==> src/rtl/serial_pattern_gen.sv <==
// serial_pattern_gen: captures a pattern, a length and a repeat count, then
// shifts pattern[len-1:0] out MSB-first as a registered serial stream. Each
// repetition after the first is preceded by a single idle gap cycle. A one-cycle
// done pulse follows the last bit.
// The repeat count port is named rpt because "repeat" is a reserved word.
module serial_pattern_gen #(
    parameter int WIDTH = 8,
    parameter int RPT_W = 4,
    parameter int LEN_W = $clog2(WIDTH) + 1
) (
    input  logic             clk,
    input  logic             reset,
    input  logic             start,
    input  logic [WIDTH-1:0] pattern,
    input  logic [LEN_W-1:0] len,
    input  logic [RPT_W-1:0] rpt,
    output logic             x,
    output logic             x_valid,
    output logic             busy,
    output logic             done
);

    typedef enum logic [1:0] {
        IDLE,
        SHIFT,
        GAP,
        DONE
    } state_t;

    state_t           state;
    state_t           state_nxt;

    logic [WIDTH-1:0] pat_q;
    logic [LEN_W-1:0] len_q;
    logic [LEN_W-1:0] idx_q;
    logic [RPT_W-1:0] rem_q;
    // tail_q: the final bit of the current repetition is on x this cycle
    logic             tail_q;

    logic [LEN_W-1:0] len_c;
    logic             cur_bit;

    // Clamp the requested length to the pattern width and select the bit at idx
    always_comb begin
        len_c   = (len > LEN_W'(WIDTH)) ? LEN_W'(WIDTH) : len;
        cur_bit = |(pat_q & (WIDTH'(1) << idx_q));
    end

    // State register
    always_ff @(posedge clk or posedge reset) begin
        if (reset) begin
            state <= IDLE;
        end else begin
            state <= state_nxt;
        end
    end

    // Next-state logic
    always_comb begin
        state_nxt = state;
        case (state)
            IDLE: begin
                if (start) begin
                    state_nxt = (len_c == '0) ? DONE : SHIFT;
                end
            end
            SHIFT: begin
                if (tail_q) begin
                    state_nxt = (rem_q != '0) ? GAP : DONE;
                end
            end
            GAP:     state_nxt = SHIFT;
            DONE:    state_nxt = IDLE;
            default: state_nxt = IDLE;
        endcase
    end

    // Status outputs decoded from the current state
    always_comb begin
        busy = (state != IDLE);
        done = (state == DONE);
    end

    // Capture registers, bit/repeat counters and the registered serial output.
    // x lags the state by one edge: the first SHIFT cycle is a lead cycle, and
    // SHIFT is held one extra cycle (tail_q) so that GAP/DONE line up with the
    // cycle after the last visible bit. GAP both drives its idle cycle and
    // loads the first bit of the next repetition so no extra lead is inserted.
    always_ff @(posedge clk or posedge reset) begin
        if (reset) begin
            pat_q   <= '0;
            len_q   <= '0;
            idx_q   <= '0;
            rem_q   <= '0;
            tail_q  <= 1'b0;
            x       <= 1'b0;
            x_valid <= 1'b0;
        end else begin
            case (state)
                IDLE: begin
                    x       <= 1'b0;
                    x_valid <= 1'b0;
                    tail_q  <= 1'b0;
                    if (start) begin
                        pat_q <= pattern;
                        len_q <= len_c;
                        rem_q <= rpt;
                        idx_q <= (len_c == '0) ? '0 : len_c - LEN_W'(1);
                    end
                end
                SHIFT: begin
                    if (!tail_q) begin
                        x       <= cur_bit;
                        x_valid <= 1'b1;
                        if (idx_q == '0) begin
                            tail_q <= 1'b1;
                        end else begin
                            idx_q <= idx_q - LEN_W'(1);
                        end
                    end else begin
                        x       <= 1'b0;
                        x_valid <= 1'b0;
                        tail_q  <= 1'b0;
                        idx_q   <= len_q - LEN_W'(1);
                    end
                end
                GAP: begin
                    x       <= cur_bit;
                    x_valid <= 1'b1;
                    if (rem_q != '0) begin
                        rem_q <= rem_q - RPT_W'(1);
                    end
                    if (idx_q == '0) begin
                        tail_q <= 1'b1;
                    end else begin
                        idx_q <= idx_q - LEN_W'(1);
                    end
                end
                DONE: begin
                    x       <= 1'b0;
                    x_valid <= 1'b0;
                    tail_q  <= 1'b0;
                end
                default: begin
                    x       <= 1'b0;
                    x_valid <= 1'b0;
                end
            endcase
        end
    end

endmodule

==> config.mk <==
export PLATFORM = asap7
export DESIGN_NAME = serial_pattern_gen
export DESIGN_NICKNAME = d
export VERILOG_FILES = /design/src/rtl/serial_pattern_gen.sv
export SDC_FILE = /design/constraint.sdc
export NUM_CORES = 1
export LEC_CHECK = 0
export BUFFER_PORTS_ARGS = -buffer_cell BUFx2_ASAP7_75t_R
export CORE_MARGIN = 2.5
export CORE_UTILIZATION = 25
export CORNER = BC
export CTS_BUF_LIST = BUFx4_ASAP7_75t_R BUFx8_ASAP7_75t_R BUFx16f_ASAP7_75t_R
export CTS_CLUSTER_SIZE = 12
export DETAILED_ROUTE_END_ITERATION = 16
export SLEW_MARGIN = 15
export SYNTH_ARGS = -nofsm -noshare
export SYNTH_HDL_FRONTEND = slang
export SYNTH_SLANG_ARGS = --single-unit
==> constraint.sdc <==
# times in ps, capacitances in fF
create_clock -name clk -period 170 [get_ports clk]
set_input_delay 8.5 -clock clk [delete_from_list [all_inputs] [get_ports clk]]
set_output_delay 8.5 -clock clk [all_outputs]
set_load 2 [all_outputs]
==> asap7_excerpts/config.mk <==
# Some lines of asap7/config.mk
# A value set with ?= is a default, which the design's own settings replace.
export DONT_USE_CELLS          = *x1p*_ASAP7* *xp*_ASAP7*
export DONT_USE_CELLS          += SDF* ICG*
export IO_PLACER_H             ?= M4
export IO_PLACER_V             ?= M5
export PLACE_DENSITY ?= 0.60
export MIN_ROUTING_LAYER       ?= M2
export MIN_CLK_ROUTING_LAYER   ?= M4
export MAX_ROUTING_LAYER       ?= M7
==> asap7_excerpts/tech.lef <==
# Some lines of asap7/lef/asap7_tech_1x_201209.lef
LAYER M1
  TYPE ROUTING ;
  DIRECTION VERTICAL ;
  PITCH 0.036 ;
  WIDTH 0.018 ;
END M1
LAYER M2
  TYPE ROUTING ;
  DIRECTION HORIZONTAL ;
  WIDTH 0.018 ;
  PITCH 0.045 0.036 ;
END M2
LAYER M3
  TYPE ROUTING ;
  DIRECTION VERTICAL ;
  PITCH 0.036 ;
  WIDTH 0.018 ;
END M3
LAYER M4
  TYPE ROUTING ;
  DIRECTION HORIZONTAL ;
  PITCH 0.048 ;
  WIDTH 0.024 ;
END M4
LAYER M5
  TYPE ROUTING ;
  DIRECTION VERTICAL ;
  PITCH 0.048 ;
  WIDTH 0.024 ;
END M5
LAYER M6
  TYPE ROUTING ;
  DIRECTION HORIZONTAL ;
  PITCH 0.064 ;
  WIDTH 0.032 ;
END M6
LAYER M7
  TYPE ROUTING ;
  DIRECTION VERTICAL ;
  PITCH 0.064 ;
  WIDTH 0.032 ;
  TYPE ROUTING ;
  DIRECTION VERTICAL ;
END M7
# Some lines of asap7/lef/asap7sc7p5t_28_R_1x_220121a.lef
SITE asap7sc7p5t
  CLASS CORE ;
  SIZE 0.054 BY 0.270 ;
END asap7sc7p5t
==> asap7_excerpts/setRC.tcl <==
# Some lines of asap7/setRC.tcl
# kohm/um and fF/um, for estimates until the routed wires are extracted.
set_layer_rc -layer M2 -resistance 4.62311E-02 -capacitance 1.84542E-01
set_layer_rc -layer M3 -resistance 3.63251E-02 -capacitance 1.53955E-01
set_layer_rc -layer M4 -resistance 2.03083E-02 -capacitance 1.89434E-01
set_layer_rc -layer M5 -resistance 1.93005E-02 -capacitance 1.71593E-01
set_layer_rc -layer M6 -resistance 1.18619E-02 -capacitance 1.76146E-01
set_layer_rc -layer M7 -resistance 1.25311E-02 -capacitance 1.47030E-01
set_wire_rc -signal -resistance 3.23151E-02 -capacitance 1.73323E-01
set_wire_rc -clock -resistance 5.13971E-02 -capacitance 1.44549E-01
==> asap7_excerpts/cells.lib <==
/* Parts of the Liberty data used for synthesis and timing (excerpt, values as in the source). It
   holds, for a selection of cell families, the type with the most total area after synthesis of the
   first run. Some cells of the worst setup path after layout of the first run are included. Some of
   that path's arcs have their delay table, with only the index points near the path's slews and
   loads. Of an arc's conditions, only those that set its delay on the path are kept. Further tables
   are examples, with their first few index points only. Units and nominal conditions, the same in
   each file, are given once. Everything else is left out. */
/* asap7/lib/NLDM/asap7sc7p5t_AO_RVT_FF_nldm_211120.lib.gz */
library (asap7sc7p5t_AO_RVT_FF_nldm_211120) {
  delay_model : table_lookup;
  capacitive_load_unit (1,ff);
  leakage_power_unit : "1pW";
  time_unit : "1ps";
  voltage_unit : "1V";
  nom_temperature : 0;
  nom_voltage : 0.77;
  operating_conditions (PVT_0P77V_0C) {
    process : 1;
    temperature : 0;
    voltage : 0.77;
  }
  lu_table_template (delay_template_7x7_x1) {
    variable_1 : input_net_transition;
    variable_2 : total_output_net_capacitance;
  }
  cell (AO221x1_ASAP7_75t_R) {
    area : 0.1458;
    pin (Y) {
      direction : output;
      function : "(A1 * A2) + (B1 * B2) + (C)";
      timing () {
        related_pin : "C";
        timing_sense : positive_unate;
        timing_type : combinational;
        when : "(A1 * !A2 * B1 * !B2)";
        cell_fall (delay_template_7x7_x1) {
          index_1 ("5, 10, 20");
          index_2 ("0.72, 1.44");
          values ( \
            "20.9785, 23.5442", \
            "22.1031, 24.6781", \
            "24.3661, 26.9338" \
          );
        }
      }
    }
    pin (A1) {
      direction : input;
      capacitance : 0.524398;
      rise_capacitance : 0.51688;
      fall_capacitance : 0.524398;
    }
    pin (A2) {
      direction : input;
      capacitance : 0.490212;
      rise_capacitance : 0.487368;
      fall_capacitance : 0.490212;
    }
    pin (B1) {
      direction : input;
      capacitance : 0.570435;
      rise_capacitance : 0.570421;
      fall_capacitance : 0.570435;
    }
    pin (B2) {
      direction : input;
      capacitance : 0.537586;
      rise_capacitance : 0.537586;
      fall_capacitance : 0.532511;
    }
    pin (C) {
      direction : input;
      capacitance : 0.534412;
      rise_capacitance : 0.526688;
      fall_capacitance : 0.534412;
    }
  }
}
/* asap7/lib/NLDM/asap7sc7p5t_INVBUF_RVT_FF_nldm_220122.lib.gz */
library (asap7sc7p5t_INVBUF_RVT_FF_nldm_211120) {
  lu_table_template (delay_template_7x7_x1) {
    variable_1 : input_net_transition;
    variable_2 : total_output_net_capacitance;
  }
  cell (BUFx3_ASAP7_75t_R) {
    area : 0.08748;
    pin (Y) {
      direction : output;
      function : "A";
      timing () {
        related_pin : "A";
        timing_sense : positive_unate;
        timing_type : combinational;
        cell_rise (delay_template_7x7_x1) {
          index_1 ("20, 40, 80");
          index_2 ("2.88, 5.76");
          values ( \
            "17.495, 20.3944", \
            "21.1285, 24.0605", \
            "25.8579, 28.8689" \
          );
        }
      }
    }
    pin (A) {
      direction : input;
      capacitance : 0.693513;
      rise_capacitance : 0.693366;
      fall_capacitance : 0.693513;
    }
  }
}
/* asap7/lib/NLDM/asap7sc7p5t_OA_RVT_FF_nldm_211120.lib.gz */
library (asap7sc7p5t_OA_RVT_FF_nldm_211120) {
  power_lut_template (power_template_7x7_x1) {
    variable_1 : input_transition_time;
    variable_2 : total_output_net_capacitance;
  }
  cell (OA21x2_ASAP7_75t_R) {
    area : 0.10206;
    leakage_power () {
      value : 118.393;
    }
    pin (Y) {
      direction : output;
      function : "(A1 * B) + (A2 * B)";
      internal_power () {
        related_pin : "B";
        when : "(!A1 * A2)";
        rise_power (power_template_7x7_x1) {
          index_1 ("5, 10");
          index_2 ("1.44, 2.88");
          values ( \
            "0.2211, 0.231332", \
            "0.215092, 0.224645" \
          );
        }
      }
    }
    pin (A1) {
      direction : input;
      capacitance : 0.618357;
      rise_capacitance : 0.61012;
      fall_capacitance : 0.618357;
    }
    pin (A2) {
      direction : input;
      capacitance : 0.64849;
      rise_capacitance : 0.64849;
      fall_capacitance : 0.648421;
    }
    pin (B) {
      direction : input;
      capacitance : 0.636321;
      rise_capacitance : 0.636321;
      fall_capacitance : 0.629252;
    }
  }
}
/* asap7/lib/NLDM/asap7sc7p5t_SIMPLE_RVT_FF_nldm_211120.lib.gz */
library (asap7sc7p5t_SIMPLE_RVT_FF_nldm_250407) {
  lu_table_template (delay_template_7x7) {
    variable_1 : input_net_transition;
    variable_2 : total_output_net_capacitance;
  }
  cell (NAND2x1_ASAP7_75t_R) {
    area : 0.08748;
    cell_leakage_power : 73.0228;
    leakage_power () {
      value : 73.0228;
    }
    pin (Y) {
      direction : output;
      function : "(!A) + (!B)";
    }
    pin (A) {
      direction : input;
      capacitance : 1.07898;
      rise_capacitance : 1.07898;
      fall_capacitance : 1.04531;
    }
    pin (B) {
      direction : input;
      capacitance : 1.08055;
      rise_capacitance : 1.07894;
      fall_capacitance : 1.08055;
    }
  }
  cell (XNOR2x2_ASAP7_75t_R) {
    area : 0.16038;
    pin (Y) {
      direction : output;
      function : "(A * B) + (!A * !B)";
      timing () {
        related_pin : "B";
        timing_sense : negative_unate;
        timing_type : combinational;
        when : "!A";
        cell_fall (delay_template_7x7) {
          index_1 ("10, 20");
          index_2 ("1.44, 2.88");
          values ( \
            "25.7601, 28.3497", \
            "27.6704, 30.2613" \
          );
        }
      }
    }
    pin (A) {
      direction : input;
      capacitance : 1.08224;
      rise_capacitance : 1.07583;
      fall_capacitance : 1.08224;
    }
    pin (B) {
      direction : input;
      capacitance : 1.01434;
      rise_capacitance : 1.01434;
      fall_capacitance : 0.918217;
    }
  }
}
/* asap7/lib/NLDM/asap7sc7p5t_SEQ_RVT_FF_nldm_220123.lib */
library (asap7sc7p5t_SEQ_RVT_FF_nldm_220123) {
  lu_table_template (delay_template_7x7) {
    variable_1 : input_net_transition;
    variable_2 : total_output_net_capacitance;
  }
  power_lut_template (passive_power_template_7x1) {
    variable_1 : input_transition_time;
  }
  cell (DFFASRHQNx1_ASAP7_75t_R) {
    area : 0.37908;
    leakage_power () {
      value : 190.671;
    }
    pin (QN) {
      direction : output;
      function : "IQN";
      timing () {
        related_pin : "CLK";
        timing_sense : non_unate;
        timing_type : rising_edge;
        cell_rise (delay_template_7x7) {
          index_1 ("10, 20, 40, 80");
          index_2 ("0.72, 1.44, 2.88, 5.76");
          values ( \
            "38.459, 42.001, 47.8334, 57.5094", \
            "41.1668, 44.7092, 50.5411, 60.2201", \
            "45.1073, 48.6359, 54.4694, 64.1477", \
            "50.24, 53.786, 59.6159, 69.2883" \
          );
        }
      }
    }
    pin (CLK) {
      direction : input;
      capacitance : 0.503152;
      rise_capacitance : 0.503152;
      fall_capacitance : 0.502958;
      internal_power () {
        when : "(!D * !RESETN * !SETN * !QN)";
        rise_power (passive_power_template_7x1) {
          index_1 ("5, 10");
          values ( \
            "0.3345, 0.32966" \
          );
        }
      }
    }
    pin (D) {
      direction : input;
      capacitance : 0.623429;
      rise_capacitance : 0.623429;
      fall_capacitance : 0.620511;
    }
    pin (RESETN) {
      direction : input;
      capacitance : 0.802909;
      rise_capacitance : 0.802909;
      fall_capacitance : 0.800303;
    }
    pin (SETN) {
      direction : input;
      capacitance : 1.16446;
      rise_capacitance : 1.16211;
      fall_capacitance : 1.16446;
    }
    ff (IQN,IQNN) {
      clear : "!SETN";
      clocked_on : "CLK";
      next_state : "!D";
      preset : "!RESETN";
    }
  }
}
### Use of the excerpt's cells after synthesis of the first run

Cells by type
* DFFASRHQNx1: count 25, area 9.477 um^2
* OA21x2: count 16, area 1.633 um^2
* NAND2x1: count 17, area 1.487 um^2
* XNOR2x2: count 2, area 0.321 um^2
* AO221x1: count 2, area 0.292 um^2
* BUFx3: count 2, area 0.175 um^2
* other types (23): count 85, area 7.786 um^2
* total: count 149, area 21.170 um^2

### Cell delays on the worst setup path of the routed design of the first run

With extracted wires. A load is pins plus wire; the timer also models wire resistance, so a delay can differ from the table's value at that load.

* path kind: flip-flop to flip-flop
* launch clock arrival: 40.7 ps

Arc by arc
* DFFASRHQNx1: arc CLK -> QN, edge in and out rise -> rise, wire delay to the input 0.0 ps, input slew 21.4 ps, fanout 3, output load 2.74 fF, cell delay 50.1 ps, output arrival 90.7 ps
* BUFx3: arc A -> Y, edge in and out rise -> rise, wire delay to the input 0.5 ps, input slew 26.9 ps, fanout 4, output load 4.82 fF, cell delay 20.5 ps, output arrival 111.8 ps
* XNOR2x2: arc B -> Y, edge in and out rise -> fall, wire delay to the input 0.4 ps, input slew 13.7 ps, fanout 3, output load 2.20 fF, cell delay 27.8 ps, output arrival 139.9 ps
* OA211x2: arc B -> Y, edge in and out fall -> fall, wire delay to the input 0.2 ps, input slew 11.0 ps, fanout 1, output load 0.72 fF, cell delay 26.0 ps, output arrival 166.1 ps
* AO221x1: arc C -> Y, edge in and out fall -> fall, wire delay to the input 0.1 ps, input slew 9.3 ps, fanout 1, output load 0.83 fF, cell delay 22.3 ps, output arrival 188.5 ps
* OA21x2: arc A2 -> Y, edge in and out fall -> fall, wire delay to the input 0.1 ps, input slew 9.7 ps, fanout 1, output load 0.68 fF, cell delay 16.9 ps, output arrival 205.5 ps

* data arrival time: 205.5 ps
* required time: 210.2 ps
* setup slack: 4.7 ps

==> results by group, run 1 <==
Setup path
  • Buf+Inv Stages, Crit Path: 1
  • Startpoint types: flop
  • Critical Path AT: 206 ps
  • Worst EP required: 210 ps
  • Crit-path slowest cell: DFFASRHQNx1
  • Ordered cell list for the critical path: BUFx3 > XNOR2x2 > OA211x2 > AO221x1 > OA21x2
  • Crit path max-delay family: compound AO/OA/AOI/OAI gates
  • Critical Path End Type: flop
  • CP startpoint: state[0]
  • Worst path max stage delay: 50 ps
  • Crit Path Max Fanout: 4
  • Reg-to-Reg Start: state[0]
  • Worst setup path class: reg -> reg

Synth
  • Main flop type after synthesis: DFFASRHQNx1
  • Synth cell types: 29
  • Ys Warns: 1
  • Synth Cell Area: 21.2 um2
  • Synthesized instance count: 149
  • #FFs+latches synth: 25
  • Syn Area/Cell: 0.142 um2
  • Sequential area share after synthesis: 44.8%
  • Post-synth ARST share: 100%

STA
  • Final worst-path setup slack: 4.70 ps
  • Endpoints failing setup: 0
  • Final hold vios: 0
  • Fin crit share: 97.2%
  • RSZ-0062 raised after global routing: false
  • Worst-Margin Slew: 57.5 ps
  • Max Freq: 6.05 GHz
  • Setup TNS Final: 0 ps
  • Worst slew margin: 82.0%
  • Post-layout min period: 165 ps
  • Count of final max-slew check failures: 0
  • Fin Clk Skew: 1.94 ps

Floorplanning
  • Die H: 14.2 um
  • Core footprint: 81.3 um2
  • DIE AREA: 202 um2
  • Boundary pin count: 23
  • Die span in x: 14.2 um
  • Row cnt: 33
  • Starting Density: 26.0%

Run status
  • Status: completed

Placement
  • Routability cong.: 0.519
  • Post-place setup slack: 6.99 ps
  • I/O Buffers: 22
  • Post-DP HPWL: 328 um
  • Post-DP Area: 26.1 um2

Power and ir drop
  • Comb pwr share: 56.3%
  • Seq pwr share: 35.0%
  • Peak supply drop: 8810 uV
  • Power, Total: 1.43 mW
  • Switch share: 37.6%
  • Pleak: 14.4 nW
  • Power share of the clock group: 8.7%
  • Int Pwr: 0.894 mW
  • Net Switching: 0.537 mW
  • Pwr dens: 49400 nW/um2

Cells and area
  • Diode count: 0
  • Register Area: 9.48 um2
  • Area of the multi-input gates: 9.94 um2
  • Area delta synth->final: 36.7%
  • Core Util, Final: 35.6%
  • Final nets: 258
  • Ratio of cells with drive above 1 in the final layout: 44.1%
  • Final Cell Area: 28.9 um2
  • Fillcell total: 420

Detailed routing
  • Drt drc: 0
  • WL per Instance: 1.39 um
  • Initial detailed-routing violation count: 31
  • DRT Pass-1 Iters: 4
  • Antenna-violating nets left: 0
  • Routed WL: 424 um
  • Via count: 1582
  • Avg Vias per Cell: 5.20

Clock network
  • Depth of the CTS H-tree: 1
  • CTS Buf Count: 3
  • Clk sinks: 25
  • CTS clk-pin slew, worst paths: 21 ps
  • Longest Clk Path Bufs: 2
  • CTS Root Cell: BUFx4
  • Worst-Skew Late Latency: 41 ps
  • CTS tree: built

Job
  • # Max-Cap Violations: 0

Global routing
  • Largest net degree at the start of global routing: 26
  • Total Routing Usage GR: 2.63%
  • First-pass GRT wire length: 697 um
  • GR Overflow Total: 0
  • Vias in the first global route: 1512

Hold path
  • HP Start: len[3]
  • Min-Delay Path Class: in -> reg
## layout make-up
class	count	share of cell area (%)
timing repair buffer	66	17.6
inverter	22	3.43
tie	25	3.78
clock buffer	3	1.06
clock inverter	1	0.353
sequential	25	32.7
multi-input combinational	96	34.4
tap	66	6.65
## path summary, 6_finish.rpt
path                       endpoint  slack, ps  cells past startpoint
max                        idx_q[0]          5                      5
min                        state[1]          2                      4
max reg2reg                idx_q[0]          5                      5
min reg2reg                  tail_q         42                      1
max in group asynchronous  len_q[2]        144                      5
min in group asynchronous         x         11                      5
## placed cells by master, fill, tap and decap left out, drive strengths merged
cell / n
OR2: 4
OR3: 9
DFFASRHQN: 25
OA211: 6
AO221: 2
AND4: 3
BUF: 69
OAI21: 3
AO21: 9
AND2: 3
AND3: 5
XOR2: 1
INV: 23
NOR2: 3
XNOR2: 2
TIEHI: 25
OAI22: 1
AO22: 1
NAND2: 18
OA21: 16
AO32: 1
AOI21: 7
AOI22: 2
## tightest hold or removal path, delay by kind of cell
kind	cells	cell delay, ps
AO/OA/AOI/OAI	1	7
buffers and inverters	2	26
AND/OR/NAND/NOR	1	14
## timing repair
action                                  in CTS  in global routing
setup buffers                                0                  1
gates resized for setup                      0                  3
hold endpoints to repair                    41                  0
hold buffers                                31                  0
endpoints found under the setup margin       0                  6
## synth_stat cells, types with 3 or more instances
library cell,n,area [um2]
NAND2x1,17,1.49
NOR2x1,3,0.262
OAI21x1,3,0.350
DFFASRHQNx1,25,9.48
AND3x1,5,0.437
INVx1,21,0.919
AO21x1,9,0.787
OA21x2,16,1.63
AOI21x1,7,0.816
OR2x2,3,0.262
AND4x1,3,0.306
OR3x1,9,0.787
OA211x2,6,0.700
## sequential cells by signal, summed over array words and instances, names as in the netlist
register,cells
pat_q,8
idx_q,4
len_q,4
rem_q,4
state,2
tail_q,1
x,1
x_valid,1
## metal layers
metal	share of wire, %	up-vias	global-route usage [%]	wire length (um)
M7	0	-	0	0
M6	0	0	0	0
M5	3.5	0	0.851	15
M4	6.6	13	1.11	28
M3	46	47	4.81	195
M2	44	867	6.10	185
M1	-	655	-	-
## through the flow
stage	cells	hold slack, ps
2_1_floorplan	173	10.8
3_3_place_gp	268	24.9
3_5_place_dp	268	25.2
4_1_cts	303	0.495
5_1_grt	304	0.749
6_report	304	1.55
## power by group through the flow
| stage | clock network, mW | logic [mW] | registers (mW) |
|---|---|---|---|
| final | 0.125 | 0.805 | 0.501 |
| after global routing | 0.133 | 0.846 | 0.512 |
| after CTS | 0.127 | 0.799 | 0.503 |
| after detailed placement | 0 | 0.783 | 0.509 |
| after global placement | 0 | 0.780 | 0.509 |
| after floorplan | 0 | 0.673 | 0.502 |
## logic make-up after synthesis
kind of cell	share of synthesized area, %
flip-flops	44.8
other	0.207
AO/OA/AOI/OAI	24.9
AND/OR/NAND/NOR	19.8
buffers and inverters	8.13
XOR/XNOR	2.27
(Power assumes the default switching activity.)
==> run 2, diff against run 1 <==
CORE_ASPECT_RATIO = 0.6   (was not set)
GPL_TIMING_DRIVEN = 0   (was not set)
==> results by group, run 2 (synthesis gave the netlist of run 1 again) <==
Global routing
  • Total Routing Usage GR: 2.81% (+0.18 points)
  • Largest net degree at the start of global routing: 26 (unchanged)
  • GR Overflow Total: 0 (unchanged)
  • Vias in the first global route: 1443 (-4.6%)
  • First-pass GRT wire length: 738 um (+5.9%)

Floorplanning
  • Die H: 12.1 um (-15%)
  • Boundary pin count: 23 (unchanged)
  • Starting Density: 26.5% (+0.48 points)
  • Core footprint: 79.8 um2 (-1.8%)
  • Row cnt: 25 (-24%)
  • Die span in x: 16.9 um (+19%)
  • DIE AREA: 205 um2 (+1.5%)

Setup path
  • Startpoint types: flop
  • Critical Path AT: 196 ps (-10 ps)
  • R2r endpoint: idx_q[1]
  • Worst EP required: 199 ps (-11 ps)
  • Reg-to-Reg Start: idx_q[0]
  • Crit Path Max Fanout: 7 (+3)
  • Reg2reg path depth: 5 (unchanged)
  • R2R setup slack: 4 ps (about the same)
  • Worst setup path class: reg -> reg
  • Critical Path End Type: flop

STA
  • Fin crit share: 97.8% (+0.56 points)
  • Worst-Margin Slew: 158 ps (+101 ps)
  • RSZ-0062 raised after global routing: false
  • Post-layout min period: 166 ps (+0.958 ps)
  • Worst slew margin: 50.6% (-31 points)
  • Final worst-path setup slack: 3.74 ps (-0.958 ps)
  • Count of final max-slew check failures: 0 (unchanged)
  • Setup TNS Final: 0 ps (unchanged)
  • Final hold vios: 0 (unchanged)
  • Max Freq: 6.01 GHz (-0.58%)
  • Fin Clk Skew: 1.99 ps (+0.0505 ps)
  • Endpoints failing setup: 0 (unchanged)

Hold path
  • Min-Delay Path Class: in -> reg
  • Hold Path End: state[1]
  • Worst hold stages: 4 (unchanged)
  • HP Start: len[3]

Clock network
  • Depth of the CTS H-tree: 1 (unchanged)
  • CTS tree: built
  • Worst-Skew Late Latency: 41 ps (about the same)
  • Longest Clk Path Bufs: 2 (unchanged)
  • CTS clk-pin slew, worst paths: 19 ps (-2 ps)
  • CTS Root Cell: BUFx4
  • Clk sinks: 25 (unchanged)
  • CTS Buf Count: 3 (unchanged)

Detailed routing
  • Avg Vias per Cell: 5.73 (+10%)
  • DRT Pass-1 Iters: 3 (-1)
  • Antenna-violating nets left: 0 (unchanged)
  • Via count: 1626 (+2.8%)
  • Drt drc: 0 (unchanged)
  • Initial detailed-routing violation count: 35 (+13%)
  • Routed WL: 471 um (+11%)
  • WL per Instance: 1.66 um (+19%)

Cells and area
  • Final Cell Area: 28.4 um2 (-1.7%)
  • Number of flip-flops in the largest register: 8 (unchanged)
  • Area delta synth->final: 34.4%
  • Most common library cell in the layout ignoring fill and taps: BUFx2
  • Non-filler cells, final: 284 (-6.6%)
  • Most frequent cells in the layout: BUFx2, DFFASRHQNx1, TIEHIx1
  • Final nets: 254 (-1.6%)
  • Reg with most FFs: pat_q
  • Ratio of cells with drive above 1 in the final layout: 43.6% (-0.53 points)
  • Diode count: 0 (unchanged)

Job
  • # Max-Cap Violations: 0 (unchanged)

Placement
  • Placed insts: 245 (-8.6%)
  • I/O Buffers: 22 (unchanged)
  • Post-place setup slack: -1.37 ps (-8.37 ps)
  • Post-DP Area: 25.3 um2 (-3.2%)
  • Post-DP HPWL: 361 um (+10%)
  • Routability cong.: 0.510 (-1.8%)

Power and ir drop
  • Pwr dens: 51400 nW/um2 (+3.9%)
  • Pleak: 14.6 nW (+1.9%)
  • Peak supply drop: 9480 uV (+7.5%)

Run status
  • Status: completed
run 2: cell count changes in the layout (fill, tap and decap cells not counted):
cell | before | now
BUFx6f | 1 | 3
BUFx3 | 12 | 6
BUFx2 | 52 | 51
OR3x1 | 9 | 8
BUFx12f | 0 | 1
BUFx4 | 3 | 4
OR3x2 | 0 | 1
INVx5 | 1 | 0
run 2: layout make-up:
cell class / count / area [um2]
buffer: 4 / 0.642
clock buffer: 4 / 0.408
fill: 408 / 51.4
inverter: 22 / 0.991
multi-input combinational: 96 / 9.96
sequential: 25 / 9.48
tap: 50 / 1.46
tie: 25 / 1.09
timing repair buffer: 58 / 4.42
run 2: layer usage:
| layer | vias to the layer above | global-route usage [%] | wire length, um | share of wire, % |
|---|---|---|---|---|
| M1 | 647 | - | - | - |
| M2 | 903 | 7.30 | 231 | 49 |
| M3 | 64 | 4.19 | 181 | 38 |
| M4 | 12 | 1.86 | 46 | 9.8 |
| M5 | 0 | 0.533 | 11 | 2.3 |
| M6 | 0 | 0 | 0 | 0 |
| M7 | - | 0 | 0 | 0 |
run 2: worst max-delay path: stages (launching register included):
cell	delay, ps
DFFASRHQNx1	59
AND3x1	24
NAND2x1	13
OA21x2	20
AO221x1	21
AO22x1	17
run 2: repair_timing:
item                       in CTS  in global routing
resized for setup               1                  5
setup endpoints to repair       9                  8
pin swaps                       1                  0
hold endpoints to repair       16                  0
setup buffers                   2                  4
gates cloned                    0                  1
hold buffers                   29                  0
run 2: how the worst max path moves through the flow:
stage / from / endpoint / slack [ps] / cells after the start
final: idx_q[0] / idx_q[1] / 4 / 5
after detailed placement: state[1] / idx_q[1] / -1 / 5
after global routing: idx_q[0] / idx_q[1] / 0.4 / 5
after CTS: idx_q[0] / idx_q[1] / 2 / 5
after floorplan: state[1] / pat_q[0] / 7 / 5
after global placement: state[1] / pat_q[0] / -2 / 5
run 2: where the power goes:
group / total, mW / switching [mW] / internal [mW]
combinational: 0.837 / 0.369 / 0.469
sequential: 0.500 / 0.107 / 0.393
clock: 0.124 / 0.0673 / 0.0566
total: 1.46 / 0.543 / 0.918
run 2: per-stage QoR:
| step | utilization, % | hold slack [ps] | power [mW] |
|---|---|---|---|
| 2_1_floorplan | - | 10.8 | 1.18 |
| 3_3_place_gp | 31.7 | 25.0 | 1.27 |
| 3_5_place_dp | 31.7 | 25.3 | 1.28 |
| 4_1_cts | 35.1 | 1.51 | 1.43 |
| 5_1_grt | 35.6 | 2.40 | 1.52 |
| 6_report | 35.6 | 2.86 | 1.46 |
==> run 3, diff against run 2 <==
CELL_PAD_IN_SITES_DETAIL_PLACEMENT = 1   (was not set)
CELL_PAD_IN_SITES_GLOBAL_PLACEMENT = 2   (was not set)
PLACE_DENSITY_LB_ADDON = 0.1   (was not set)
==> results by group, run 3 (synthesis gave the netlist of run 1 again) <==
Floorplanning
  • Starting Density: 26.5% (unchanged)
  • Row cnt: 25 (unchanged)
  • Die H: 12.1 um (unchanged)
  • DIE AREA: 205 um2 (unchanged)
  • Core footprint: 79.8 um2 (unchanged)
  • Die span in x: 16.9 um (unchanged)
  • Boundary pin count: 23 (unchanged)

Cells and area
  • Most frequent cells in the layout: BUFx2, DFFASRHQNx1, TIEHIx1
  • Area delta synth->final: 36.0%
  • Most common library cell in the layout ignoring fill and taps: BUFx2
  • Reg with most FFs: pat_q
  • Diode count: 0 (unchanged)
  • Core Util, Final: 36.1% (+0.42 points)
  • Non-filler cells, final: 284 (unchanged)
  • Number of flip-flops in the largest register: 8 (unchanged)
  • Area of the multi-input gates: 10.0 um2 (+0.73%)
  • Fillcell total: 494 (+21%)
  • Ratio of cells with drive above 1 in the final layout: 44.9% (+1.3 points)
  • Register Area: 9.48 um2 (unchanged)
  • Final nets: 254 (unchanged)

Clock network
  • Worst-Skew Late Latency: 41 ps (about the same)
  • Longest Clk Path Bufs: 2 (unchanged)
  • CTS Root Cell: BUFx4
  • Depth of the CTS H-tree: 1 (unchanged)
  • CTS clk-pin slew, worst paths: 20 ps (about the same)
  • CTS tree: built
  • Clk sinks: 25 (unchanged)
  • CTS Buf Count: 3 (unchanged)

STA
  • Fin Clk Skew: 2.74 ps (+0.747 ps)
  • Worst-Margin Slew: 161 ps (+3.24 ps)
  • Min Hold Slack: 2.68 ps (-0.188 ps)
  • Final hold vios: 0 (unchanged)
  • Count of final max-slew check failures: 0 (unchanged)
  • Final worst-path setup slack: 2.55 ps (-1.19 ps)
  • Fin crit share: 98.5% (+0.70 points)
  • RSZ-0062 raised after global routing: true
  • Endpoints failing setup: 0 (unchanged)
  • Worst slew margin: 49.6% (-1.0 points)
  • Max Freq: 5.97 GHz (-0.71%)
  • Post-layout min period: 167 ps (+1.19 ps)

Setup path
  • CP startpoint: state[0]
  • Crit Path Max Fanout: 9 (+2)
  • Crit-path slowest cell: DFFASRHQNx1
  • Startpoint types: flop
  • Worst EP required: 198 ps (about the same)
  • Reg-to-Reg Start: state[0]
  • Critical Path End Type: flop
  • Worst path max stage delay: 44 ps (-15 ps)
  • Critical Path AT: 196 ps (about the same)
  • Worst setup path class: reg -> reg
  • Ordered cell list for the critical path: BUFx6f > BUFx3 > AND2x4 > AND4x1 > AO21x1 > AO32x1

Detailed routing
  • WL per Instance: 1.82 um (+9.8%)
  • Antenna-violating nets left: 0 (unchanged)
  • Initial detailed-routing violation count: 14 (-60%)
  • DRT Pass-1 Iters: 2 (-1)
  • Avg Vias per Cell: 5.70 (-0.49%)
  • Via count: 1618 (-0.49%)
  • Drt drc: 0 (unchanged)
  • Routed WL: 517 um (+9.8%)

Run status
  • Status: completed

Hold path
  • HP Start: len[2]
  • Min-Delay Path Class: in -> reg

Job
  • # Max-Cap Violations: 0 (unchanged)

Placement
  • I/O Buffers: 22 (unchanged)
  • Post-place setup slack: -4.45 ps (-3.08 ps)
  • Placed insts: 245 (unchanged)
  • Post-DP HPWL: 397 um (+10%)
  • Routability cong.: 0.518 (+1.6%)

Power and ir drop
  • Peak supply drop: 7630 uV (-20%)
  • Pwr dens: 52000 nW/um2 (+1.2%)
  • Pleak: 15.2 nW (+3.7%)

Global routing
  • Total Routing Usage GR: 3.04% (+0.23 points)
  • Vias in the first global route: 1603 (+11%)
  • Largest net degree at the start of global routing: 26 (unchanged)
  • GR Overflow Total: 0 (unchanged)
  • First-pass GRT wire length: 801 um (+8.5%)
run 3: cell count changes in the layout (fill, tap and decap cells not counted):
cell | previous run | this run
BUFx6f | 3 | 4
BUFx2 | 51 | 50
INVx2 | 0 | 1
NAND2x1 | 17 | 16
INVx1 | 21 | 20
BUFx12f | 1 | 2
NAND2x2 | 1 | 2
BUFx3 | 6 | 5
AND3x2 | 1 | 2
AND3x1 | 4 | 3
run 3: critical path: cells and delay by family (launching register included):
family | cells | cell delay, ps
DFF | 1 | 44
and+or+nand+nor | 2 | 44
AOI/OAI and AO/OA | 2 | 31
buffers and inverters | 2 | 32
run 3: area by class of cell:
cell class / instances / area share, %
Buffer: 5 / 3.24
Clock buffer: 4 / 1.42
Inverter: 22 / 3.50
Multi-Input combinational cell: 96 / 34.9
Sequential cell: 25 / 32.9
Tap cell: 50 / 5.07
Tie cell: 25 / 3.80
Timing Repair Buffer: 57 / 15.2
run 3: layer usage:
layer	global-route usage (%)	wire length, um	up-vias	part of all wire [%]
M4	1.24	28	17	5.4
M5	0.789	19	0	3.7
M6	0	0	0	0
M1	-	-	647	-
M3	5.33	220	51	43
M7	0	0	-	0
M2	7.48	249	903	48
run 3: final timing paths:
| kind | to | slack (ps) | cells after the start |
|---|---|---|---|
| setup / recovery | rem_q[2] | 3 | 6 |
| hold / removal | state[1] | 3 | 4 |
| setup reg to reg | rem_q[2] | 3 | 6 |
| hold reg to reg | tail_q | 42 | 1 |
| max in group asynchronous | pat_q[3] | 139 | 2 |
| min in group asynchronous | state[0] | 5 | 2 |
run 3: what timing repair did:
action                     CTS  global route
gates resized for setup      1             7
setup endpoints to repair   10            12
gates cloned                 0             0
hold buffers                28             0
setup buffers                2             5
pin swaps                    1             1
hold endpoints to repair    16             0
run 3: report_power, final:
group | internal [mW] | switching [mW]
clock network | 0.0566 | 0.0666
logic | 0.491 | 0.380
registers | 0.393 | 0.110
run 3: stage by stage:
step                cell area (um2)  power, mW  setup TNS, ps
floorplan                      22.2       1.18              0
global placement               25.3       1.28          -12.9
detailed placement             25.3       1.29          -17.0
CTS                            27.9       1.44          -9.06
global route                   28.8       1.56          -4.72
finish                         28.8       1.50              0
